[config.mk]
export PLATFORM = ihp-sg13g2
export DESIGN_NAME = sqrt_share_arb
export DESIGN_NICKNAME = d
export VERILOG_FILES = /design/src/rtl/sqrt_share_arb.sv
export SDC_FILE = /design/constraint.sdc
export NUM_CORES = 1
export LEC_CHECK = 0
export BUFFER_PORTS_ARGS = -buffer_cell sg13g2_buf_2
export CAP_MARGIN = 20
export CELL_PAD_IN_SITES_DETAIL_PLACEMENT = 1
export CELL_PAD_IN_SITES_GLOBAL_PLACEMENT = 1
export CORE_AREA = 18 18 202 132
export DETAILED_ROUTE_END_ITERATION = 10
export DIE_AREA = 0 0 220 150
export PLACE_DENSITY = 0.85
export SYNTH_ARGS = -nofsm -noshare
export SYNTH_HDL_FRONTEND = slang
export SYNTH_SLANG_ARGS = --single-unit
[constraint.sdc]
create_clock -name clk -period 1.42 [get_ports clk]
set_input_delay 0.071 -clock clk [delete_from_list [all_inputs] [get_ports clk]]
set_output_delay 0.071 -clock clk [all_outputs]
set_load 0.02 [all_outputs]
[src/rtl/sqrt_share_arb.sv]
// Round-robin arbiter sharing one multi-cycle square-root core among NUM_REQ requesters.
// One transaction at a time: ARB -> ISSUE -> WAIT -> RESP, with a WAIT watchdog.
module sqrt_share_arb #(
  parameter int NUM_REQ   = 4,
  parameter int IN_WIDTH  = 32,
  parameter int OUT_WIDTH = IN_WIDTH / 2,
  parameter int TIMEOUT   = 64
) (
  input  logic                          clk,
  input  logic                          rst,
  input  logic [NUM_REQ-1:0]            req_valid,
  output logic [NUM_REQ-1:0]            req_ready,
  input  logic [NUM_REQ*IN_WIDTH-1:0]   req_data,
  output logic [NUM_REQ-1:0]            rsp_valid,
  input  logic [NUM_REQ-1:0]            rsp_ready,
  output logic [OUT_WIDTH-1:0]          rsp_root,
  output logic                          rsp_neg,
  output logic                          rsp_err,
  output logic                          core_start,
  output logic [IN_WIDTH-1:0]           core_x,
  input  logic [OUT_WIDTH-1:0]          core_y,
  input  logic                          core_done,
  input  logic                          core_is_neg,
  output logic                          busy,
  output logic [2:0]                    grant_id,
  output logic                          err_sticky
);

  localparam int CW = $clog2(TIMEOUT + 1);

  typedef enum logic [1:0] {ARB, ISSUE, WAIT, RESP} state_t;

  state_t               state;
  logic [2:0]           last_grant;
  logic [IN_WIDTH-1:0]  operand;
  logic [CW-1:0]        wait_cnt;

  logic                 win_found;
  logic [2:0]           win_idx;
  logic [NUM_REQ-1:0]   win_oh;
  logic [IN_WIDTH-1:0]  win_data;
  logic [NUM_REQ-1:0]   grant_oh;

  // Scan candidates in order last_grant+1, +2, ...; the first valid one wins.
  always_comb begin
    win_found = 1'b0;
    win_idx   = '0;
    win_oh    = '0;
    win_data  = '0;
    for (int unsigned k = 1; k <= NUM_REQ; k++) begin
      for (int unsigned i = 0; i < NUM_REQ; i++) begin
        if (!win_found && req_valid[i] &&
            i == (32'(last_grant) + k) % NUM_REQ) begin
          win_found = 1'b1;
          win_idx   = 3'(i);
          win_oh[i] = 1'b1;
          win_data  = req_data[i*IN_WIDTH +: IN_WIDTH];
        end
      end
    end
  end

  always_comb begin
    grant_oh = '0;
    for (int unsigned i = 0; i < NUM_REQ; i++) begin
      grant_oh[i] = (32'(grant_id) == i);
    end
  end

  assign req_ready = (state == ARB && !rst) ? win_oh : '0;
  assign busy      = (state != ARB);
  assign core_x    = operand;

  always_ff @(posedge clk) begin
    if (rst) begin
      state      <= ARB;
      last_grant <= 3'(NUM_REQ - 1);
      operand    <= '0;
      wait_cnt   <= '0;
      grant_id   <= '0;
      err_sticky <= 1'b0;
      rsp_valid  <= '0;
      rsp_root   <= '0;
      rsp_neg    <= 1'b0;
      rsp_err    <= 1'b0;
      core_start <= 1'b0;
    end else begin
      core_start <= 1'b0;
      unique case (state)
        ARB: begin
          if (win_found) begin
            operand    <= win_data;
            grant_id   <= win_idx;
            core_start <= 1'b1;
            state      <= ISSUE;
          end
        end
        ISSUE: begin
          wait_cnt <= '0;
          state    <= WAIT;
        end
        WAIT: begin
          if (core_done) begin
            rsp_root  <= core_y;
            rsp_neg   <= core_is_neg;
            rsp_err   <= 1'b0;
            rsp_valid <= grant_oh;
            state     <= RESP;
          end else if (32'(wait_cnt) == TIMEOUT - 1) begin
            // TIMEOUT-th WAIT cycle without completion: abort with an error response.
            rsp_root   <= '0;
            rsp_neg    <= 1'b0;
            rsp_err    <= 1'b1;
            err_sticky <= 1'b1;
            rsp_valid  <= grant_oh;
            state      <= RESP;
          end else begin
            wait_cnt <= wait_cnt + 1'b1;
          end
        end
        RESP: begin
          if (|(rsp_valid & rsp_ready)) begin
            rsp_valid  <= '0;
            last_grant <= grant_id;
            state      <= ARB;
          end
        end
      endcase
    end
  end

endmodule

==> out/metrics.cfg, run 1 <==
[run_status]
run_status=complete, but fails checks
violations=max-fanout violations

[sta]
relSlewSlack=0.9011
finalSetupViolCount=0
hold_viol_final=0
drv_slew=0
tightestPinTransition_ps=248.0
drv_fanout=1
finalCritPeriodShare=0.9495
rsz0062_at_grt=yes
max_freq_ghz=0.7417
fin_crit_ps=1348
finalClockSkew_ps=6.760

[layout]
drive_above_1_share=0.3220
final_cell_area_um2=10980
final_cells=826
antenna_cells=0
area_growth_syn_to_layout_pct=52.92
fin_nets=973

[clocking]
cts_root_buf=buf_8
insertion_delay_ps=300
htreeDepth=4
cts_tree=done
clock_path_buffers=2
numCtsBuffers=17
cts.sinks=69
clk_pin_slew_ps=30

[detailed_routing]
wl_per_cell_um=30.60
vias_per_cell=5.741
drc=0
wl_um=25280
drtPass1Iterations=4
antenna_left=0
dr_total_vias=4742
first_iter_violations=364

[pwr]
clkPwrFrac=0.387
p_comb_frac=0.150
ir_drop_uv=9357
power.density_nw_per_um2=574.8
p_leak_nw=551.6
internal_power_mw=4.979
seq_power_share=0.463
switching_share=0.2109
power_switching_mw=1.331

[setup_path]
setup.worst_path.class=register to output pin
path_max_fanout=8
cp.required_ps=1350
cp-end-kind=output pin
crit_path_start_kind=register
slowest_stage=dfrbpq_2
cpMostUsedCell=buf_2
arrival_ps=1280
path_cells=buf_2 -> nor2b_1 -> o21ai_1 -> buf_4 -> buf_2 -> and3_1 -> buf_2
startpoint=last_grant[1]
critPathMaxStageDelay_ps=230
r2r_start=last_grant[1]

[synth]
synth_top_cell_area_share=0.4709
synth_flop_cell=dfrbpq_1
synthCells=455
synthTopCellsByArea=dfrbpq_1 (47%), a221oi_1 (14%), a22oi_1 (7.7%), inv_1 (7.0%), nor3_1 (4.8%)
ys_types=32
yosysMostFrequentCell=inv_1
ys_warn_count=1
synth.largest_area_cell=dfrbpq_1
ys_seq_area_frac=0.4709
avgSynthCellArea_um2=15.78
netlist_area_um2=7180
ys_seq_elements=69
ys_top_cells_by_count=inv_1 (92), dfrbpq_1 (69), a221oi_1 (67)

[placed_design]
gp_congestion=0.5259
place_hpwl_um=20540
placed_cells=768
post_dp_cell_area_um2=9694
port_buffers=218

[die]
die-width_um=220
start_util=0.3572
die_h_um=150
rows=29
core_um2=20100
fp.dieArea_um2=33000
ios=220
taps=0

[global_routing]
grt_pass1_vias=4982
grt_first_pass_wirelength_um=37020
grt-ovfl-total=0
grt_use_total=0.09996
grt_start_max_net_pins=17
grt_antenna_before_repair=0

[hold_path]
hp-class=input port to register
min-delay-start=req_data[110]

[flow_run]
max_cap_viol_count=0

-- registers in the layout, indices dropped and copies added, names as in the netlist, 2 cells and up --
name / flops
rsp_valid: 4
rsp_root: 16
grant_id: 2
core_x: 32
wait_cnt: 7
state: 2
last_grant: 2
-- cells by family (layout without fill, tap and decap cells) --
kind of cell | count (synthesis) | in the layout | share of synthesized area
multiplexers | 2 | 2 | 0.005308
other | 2 | 70 | 0.002022
AND/OR/NAND/NOR | 101 | 101 | 0.1302
buffers and inverters | 138 | 441 | 0.1461
AO/OA/AOI/OAI | 143 | 143 | 0.2454
flip-flops | 69 | 69 | 0.4709
-- power by group through the flow --
stage	logic, mW	registers, mW	clock network, mW
after floorplan	0.390	3.02	0
after global placement	0.863	2.94	0
after detailed placement	0.893	2.94	0
after CTS	0.937	2.92	2.48
after global routing	1.03	2.93	2.58
final	0.946	2.92	2.44
-- through the flow --
step                      setup WS [ps]  utilization  power (mW)  hold WS [ps]  setup TNS [ps]
after global routing             -16.75       0.5462       6.546         1.109          -39.15
after global placement            175.0       0.4823       3.800         249.4               0
after floorplan                   356.8            -       3.406         181.8               0
final                             71.71       0.5462       6.310         9.850               0
after detailed placement          74.96       0.4823       3.835         252.9               0
after CTS                         1.981       0.5422       6.337        0.1006               0
-- critical path, delay by kind of cell (launching register included) --
kind | cells | cell delay, ps
compound gates | 1 | 140
buf+inv | 4 | 450
flops | 1 | 230
simple gates | 2 | 180
-- routing by layer --
| layer | vias to the layer above | global-route usage | part of all wire | wire, µm |
|---|---|---|---|---|
| Metal3 | 142 | 0.1415 | 0.39 | 9940 |
| Metal1 | 2358 | - | - | - |
| Metal4 | 0 | 0.001653 | 0.039 | 989 |
| Metal5 | - | 0 | 0 | 0 |
| Metal2 | 2242 | 0.2737 | 0.57 | 14350 |
-- cell usage in the layout, fill, tap and decap left out, types with 2 or more instances in the layout --
| cell | n |
|---|---|
| inv_1 | 102 |
| a22oi_1 | 51 |
| a21oi_1 | 12 |
| nand3_1 | 9 |
| buf_16 | 16 |
| a221oi_1 | 67 |
| nand3b_1 | 3 |
| and2_1 | 6 |
| buf_2 | 233 |
| dlygate4sd3_1 | 24 |
| buf_1 | 58 |
| tiehi | 69 |
| or2_1 | 3 |
| nand2b_1 | 6 |
| or3_1 | 3 |
| o21ai_1 | 11 |
| nor3_1 | 38 |
| nor2b_1 | 11 |
| dfrbpq_1 | 67 |
| nand2_1 | 3 |
| buf_8 | 3 |
| buf_4 | 4 |
| nor2_1 | 10 |
| nor2_2 | 2 |
| nor2b_2 | 2 |
| and3_1 | 2 |
| dfrbpq_2 | 2 |
-- worst paths after layout --
| check | endpoint | slack (ps) | cells after the start |
|---|---|---|---|
| max | req_ready[0] | 70 | 7 |
| min | core_x[14] | 10 | 3 |
| max reg2reg | core_x[19] | 90 | 7 |
| min reg2reg | err_sticky | 280 | 2 |
-- area by class of cell --
class,instances,area [µm²]
Tie cell,70,508.0
Clock buffer,17,749.3
Timing Repair Buffer,321,3032
Multi-Input combinational cell,246,2743
Sequential cell,69,3384
Inverter,92,502.6
Fill cell,1445,9121
Clock inverter,11,59.88
-- repair_timing --
action	4_1_cts	5_1_grt
setup buffers	1	5
resized for setup	3	12
pin swaps	0	3
hold buffers	23	1
endpoints found under the setup margin	3	24
hold endpoints to repair	22	1
Note: power is estimated with default switching activity, not from simulation.
==> run 2, diff against run 1 <==
- ABC_AREA: unset -> 1
- CORE_AREA: 18 18 202 132 -> 18 18 211 137
- DIE_AREA: 0 0 220 150 -> 0 0 229 155
- SKIP_LAST_GASP: unset -> 1
==> out/metrics.cfg, run 2 <==
[run_status]
run_status=complete, but fails checks
violations=max-fanout violations, negative setup slack

[clocking]
cts_tree=done
insertion_delay_ps=300  ; about the same
numCtsBuffers=17  ; unchanged
clock_path_buffers=2  ; unchanged
cts.sinks=69  ; unchanged
cts_root_buf=buf_8
htreeDepth=4  ; unchanged
clk_pin_slew_ps=30  ; about the same

[synth]
yosysMostFrequentCell=nand2_1
ys_warn_count=1  ; unchanged
avgSynthCellArea_um2=13.85  ; -12%
synth_flop_cell=dfrbpq_1
synthCells=571  ; +25%
netlist_area_um2=7907  ; +10%
ys_seq_area_frac=0.4275  ; -0.04340
synthTopCellsByArea=dfrbpq_1 (43%), nand2_1 (9.8%), a21oi_1 (6.4%), nor2b_1 (4.7%), nor2_1 (4.5%)
ys_types=30  ; -6.3%
ys_top_cells_by_count=nand2_1 (107), dfrbpq_1 (69), a21oi_1 (56)
synth_top_cell_area_share=0.4275  ; -0.04340
synth.largest_area_cell=dfrbpq_1
ys_seq_elements=69  ; unchanged

[detailed_routing]
wl_um=36920  ; +46%
wl_per_cell_um=34.83  ; +14%
vias_per_cell=5.836  ; +1.7%
first_iter_violations=483  ; +33%
dr_total_vias=6186  ; +30%
drc=0  ; unchanged
drtPass1Iterations=4  ; unchanged
antenna_left=0  ; unchanged

[global_routing]
grt_start_max_net_pins=17  ; unchanged
grt_first_pass_wirelength_um=46450  ; +26%
grt_antenna_before_repair=0  ; unchanged
grt_pass1_vias=6091  ; +22%
grt_use_total=0.1169  ; +0.01693
grt-ovfl-total=0  ; unchanged

[setup_path]
cp_top_family=simple AND/OR/NAND/NOR gates
arrival_ps=2110  ; +830 ps
setup.worst_path.class=register to register
cp-end-kind=register
startpoint=last_grant[1]
path_max_fanout=7  ; -1
worstSetupEndpoint=core_x[7]
crit_buf_inv=7  ; +3
cpMostUsedCell=nand2_2
crit_path_start_kind=register
slowest_stage=dfrbpq_2
r2r_cells=19  ; +12
cp.required_ps=1580  ; +230 ps
critPathMaxStageDelay_ps=240  ; about the same
r2r_end=core_x[7]
ff2ff_setup_slack_ps=-530  ; -620 ps
r2r_start=last_grant[1]
cp.depth=19  ; +12
path_cells=inv_4 -> nand3_1 -> nand2_2 -> nor2_2 -> buf_2 -> nand3_1 -> nor2b_2 -> buf_1 -> nand3b_1 -> nand2_2 -> inv_4 -> buf_4 -> buf_2 -> buf_8 -> nor2b_1 -> a21oi_1 -> nand2_2 -> nor3_2 -> nor2_1

[layout]
fillers=1585  ; +9.7%
antenna_cells=0  ; unchanged
final_cell_mix=buf_2 (239), buf_1 (118), tiehi (69)
fin_nets=1207  ; +24%
largest_reg_flops=32  ; unchanged
final_cell_area_um2=14220  ; +29%
area_growth_syn_to_layout_pct=79.78
drive_above_1_share=0.4943  ; +0.1723
layout_commonest_cell=buf_2
final_util=0.6303  ; +0.08406

[die]
start_util=0.3506  ; -0.006619
taps=0  ; unchanged
core_um2=22550  ; +12%
die_h_um=155  ; +3.3%
rows=31  ; +6.9%
ios=220  ; unchanged
fp.dieArea_um2=35500  ; +7.6%
die-width_um=229  ; +4.1%

[sta]
tightestPinTransition_ps=381.9  ; +134.0 ps
rsz0062_at_grt=yes
max_freq_ghz=0.5123  ; -31%
drv_fanout=1  ; unchanged
finalCritPeriodShare=1.375  ; +0.4252
hold_viol_final=0  ; unchanged
finalSetupViolCount=68  ; +68
drv_slew=0  ; unchanged
relSlewSlack=0.8477  ; -0.05343
finalClockSkew_ps=8.440  ; +1.680 ps
fin_crit_ps=1952  ; +603.8 ps
fin_ws_ps=-532.1  ; -603.8 ps

[placed_design]
port_buffers=218  ; unchanged
post_dp_cell_area_um2=10990  ; +13%
gp_congestion=0.6048  ; +15%
place_hpwl_um=22140  ; +7.8%

[hold_path]
hp-class=input port to register
min-delay-start=core_y[12]

[pwr]
p_leak_nw=523.1  ; -5.2%
power.density_nw_per_um2=511.3  ; -11%
total_power_mw=7.268  ; +15%
ir_drop_uv=11170  ; +19%

[flow_run]
max_cap_viol_count=0  ; unchanged

## run 2: worst register-to-register path, stage by stage (launching register included)
cell      delay (ps)
dfrbpq_2         240
inv_4             50
nand3_1           70
nand2_2           70
nor2_2            80
buf_2             90
nand3_1          140
nor2b_2          120
buf_1            100
nand3b_1         130
nand2_2           90
inv_4             40
buf_4             80
buf_2             90
buf_8             80
nor2b_1           70
a21oi_1           60
nand2_2           60
nor3_2            30
nor2_1           100
## run 2: final cells by class
class | instances | area [µm²] | share of cell area
repair buffers | 426 | 4741 | 0.3335
clock buffers | 17 | 749.3 | 0.05271
multi-input cells | 429 | 4511 | 0.3173
flip-flops and latches | 69 | 3386 | 0.2382
inverters | 38 | 261.3 | 0.01838
tie cells | 70 | 508.0 | 0.03574
clock inverters | 11 | 59.88 | 0.004212
## run 2: metal layers
metal	up-vias	wire [µm]	GRT usage	part of all wire
Metal5	-	1	0	0.000027
Metal2	3071	19630	0.2949	0.53
Metal4	2	2199	0.003362	0.060
Metal1	2839	-	-	-
Metal3	274	15090	0.1817	0.41
## run 2: kinds of logic after synthesis
logic type | synth area share
simple gates | 0.3346
buf+inv | 0.09042
compound gates | 0.1456
other cells | 0.001836
flops | 0.4275
## run 2: stage by stage
step                      std cells  hold WS [ps]  setup TNS (ps)  setup slack, ps
after floorplan                 639         181.5               0            2.616
after global placement          936         254.1           -4866           -259.8
after detailed placement        936         263.4          -10540           -290.7
after CTS                      1036       0.07097           -8240           -318.4
after global routing           1060         9.272          -23950           -632.9
final                          1060         14.08          -18060           -532.1
## run 2: where the power goes
part | internal [mW] | switching (mW)
Combinational | 0.846 | 0.935
Sequential | 2.88 | 0.0970
Clock | 1.71 | 0.801
## run 2: worst min path at each step
stage | end | slack (ps) | cells after the start
floorplan | core_x[0] | 180 | 2
global placement | core_x[0] | 250 | 3
detailed placement | core_x[0] | 260 | 3
CTS | core_x[3] | 0.07 | 3
global route | core_x[3] | 9 | 3
finish | rsp_root[12] | 10 | 3
## run 2: what timing repair did
action	4_1_cts	5_1_grt
gates resized for setup	93	163
hold buffers	19	2
endpoints found under the setup margin	69	70
cloned	0	0
endpoints found under the hold margin	19	2
pin swaps	21	60
setup buffers	63	34
==> run 3, diff against run 2 <==
- CORE_AREA: 18 18 211 137 -> 18 18 203 133
- DIE_AREA: 0 0 229 155 -> 0 0 221 151
- PLACE_DENSITY: 0.85 -> 0.91
- clock period: 1.42 -> 2.3 ns (I/O delays scaled with it)
==> out/metrics.cfg, run 3 (synthesis results as in run 2) <==
[detailed_routing]
dr_total_vias=4803  ; -22%
wl_metal2_um=12920  ; -34%
dr_wl_metal4_um=708  ; -68%
wl_metal3_um=11660  ; -23%
antenna_left=0  ; unchanged
dr.max_layer_used=Metal4
drtPass1Iterations=4  ; unchanged
vias_per_cell=5.301  ; -9.2%
wl_um=25290  ; -31%
first_iter_violations=247  ; -49%
wl_per_cell_um=27.91  ; -20%
drc=0  ; unchanged

[global_routing]
grt_use_total=0.09959  ; -0.01731
grt_first_pass_wirelength_um=37020  ; -20%
grt_pass1_vias=5278  ; -13%
grt_start_max_net_pins=17  ; unchanged
grt-ovfl-total=0  ; unchanged
grt_antenna_before_repair=0  ; unchanged

[die]
die_h_um=151  ; -2.6%
die-width_um=221  ; -3.5%
ios=220  ; unchanged
core_um2=20900  ; -7.3%
start_util=0.3783  ; +0.02772
taps=0  ; unchanged
rows=30  ; -3.2%
fp.dieArea_um2=33370  ; -6.0%

[clocking]
clock_path_buffers=2  ; unchanged
cts.sinks=69  ; unchanged
cts_tree=done
clk_pin_slew_ps=30  ; about the same
insertion_delay_ps=310  ; about the same
numCtsBuffers=17  ; unchanged
cts_root_buf=buf_8
htreeDepth=4  ; unchanged

[setup_path]
arrival_ps=1930  ; -180 ps
crit_path_start_kind=register
path_max_fanout=7  ; unchanged
cp-end-kind=output pin
cp.required_ps=2180  ; +600 ps
setup.worst_path.class=register to output pin

[pwr]
power.density_nw_per_um2=360.5  ; -29%
p_comb_frac=0.173  ; -0.072
seq_power_share=0.454  ; +0.044
power_switching_mw=0.9136  ; -50%
p_leak_nw=579.2  ; +11%
internal_power_mw=3.119  ; -43%
switching_share=0.2265  ; -0.02563
clkPwrFrac=0.373  ; +0.028
total_power_mw=4.033  ; -45%
ir_drop_uv=13890  ; +24%

[hold_path]
hp-class=input port to register

[run_status]
violations=max-fanout violations
run_status=complete, but fails checks

[layout]
antenna_cells=0  ; unchanged
area_growth_syn_to_layout_pct=41.49
final_cell_mix=buf_2 (219), nand2_1 (107), tiehi (69)
multi_input_comb_area_um2=3798  ; -16%
ff_latch_area_um2=3384  ; about the same
fin_nets=1053  ; -13%
drive_above_1_share=0.3234  ; -0.1709
fillers=1572  ; -0.82%
largest_reg_flops=32  ; unchanged
layout_commonest_cell=buf_2

[sta]
drv_fanout=1  ; unchanged
fin_crit_ps=2047
max_freq_ghz=0.4886
drv_slew=0  ; unchanged
finalSetupViolCount=0  ; -100%
whs_ps=25.00  ; +10.92 ps
relSlewSlack=0.8401  ; -0.007590
hold_viol_final=0  ; unchanged
tightestPinTransition_ps=401.0  ; +19.03 ps
finalCritPeriodShare=0.8899
rsz0062_at_grt=no
tns_ps=0  ; +18,060 ps
finalClockSkew_ps=21.15  ; +12.71 ps

[flow_run]
max_cap_viol_count=0  ; unchanged

[placed_design]
place_hpwl_um=20670  ; -6.6%
port_buffers=218  ; unchanged
gp_congestion=0.6103  ; +0.91%

## run 3: cell count changes in the layout (fill, tap and decap cells not counted), sizes merged
cell         before  now
buf             422  280
dlygate4sd3      21    9
## run 3: through the flow
stage                     cell area (µm²)    util  worst slack [ps]  cells
after floorplan                      8401       -             829.4    639
after global placement              10220  0.4890             528.1    868
after detailed placement            10220  0.4890             393.1    868
after CTS                           11060  0.5293             193.0    898
after global routing                11190  0.5352             50.02    906
final                               11190  0.5352             253.1    906
## run 3: what timing repair did
item | 4_1_cts | 5_1_grt
hold endpoints to repair | 2 | 7
hold buffers | 2 | 7
resized for setup | 0 | 2
setup endpoints to repair | 0 | 3
setup buffers | 0 | 1
## run 3: area by class of cell
| cell class | count | share of cell area |
|---|---|---|
| Multi-Input combinational cell | 429 | 0.3394 |
| Sequential cell | 69 | 0.3025 |
| Clock buffer | 17 | 0.06698 |
| Timing Repair Buffer | 272 | 0.2199 |
| Tie cell | 70 | 0.04541 |
| Inverter | 38 | 0.02043 |
| Clock inverter | 11 | 0.005352 |
## run 3: critical path, stage by stage, from the launching register on
cell and delay [ps]:
dfrbpq_2 240, nor2_2 70, nand2_2 60, nand2_2 60, nor2_2 90, nand4_1 160
nor3_2 190, nand3_1 110, nand3_1 190, buf_1 190, nor2b_1 130, buf_2 130
## run 3: power groups by stage
stage / clock network [mW] / registers (mW) / logic [mW]
finish: 1.50 / 1.83 / 0.698
global route: 1.59 / 1.84 / 0.770
CTS: 1.53 / 1.83 / 0.691
detailed placement: 0 / 1.85 / 0.681
global placement: 0 / 1.84 / 0.671
floorplan: 0 / 1.89 / 0.359
## run 3: final timing paths
check                 endpoint  cells after the start          start  slack, ps
setup / recovery  req_ready[0]                     11  last_grant[1]        250
hold / removal     rsp_root[0]                      3      core_y[0]         30
setup reg to reg    core_x[16]                     13  last_grant[1]        350
hold reg to reg    wait_cnt[6]                      1    wait_cnt[6]        290
## run 3: layer usage
layer,up-vias,track usage
Metal1,2530,-
Metal4,0,0
Metal3,84,0.1674
Metal2,2189,0.2395
Metal5,-,0
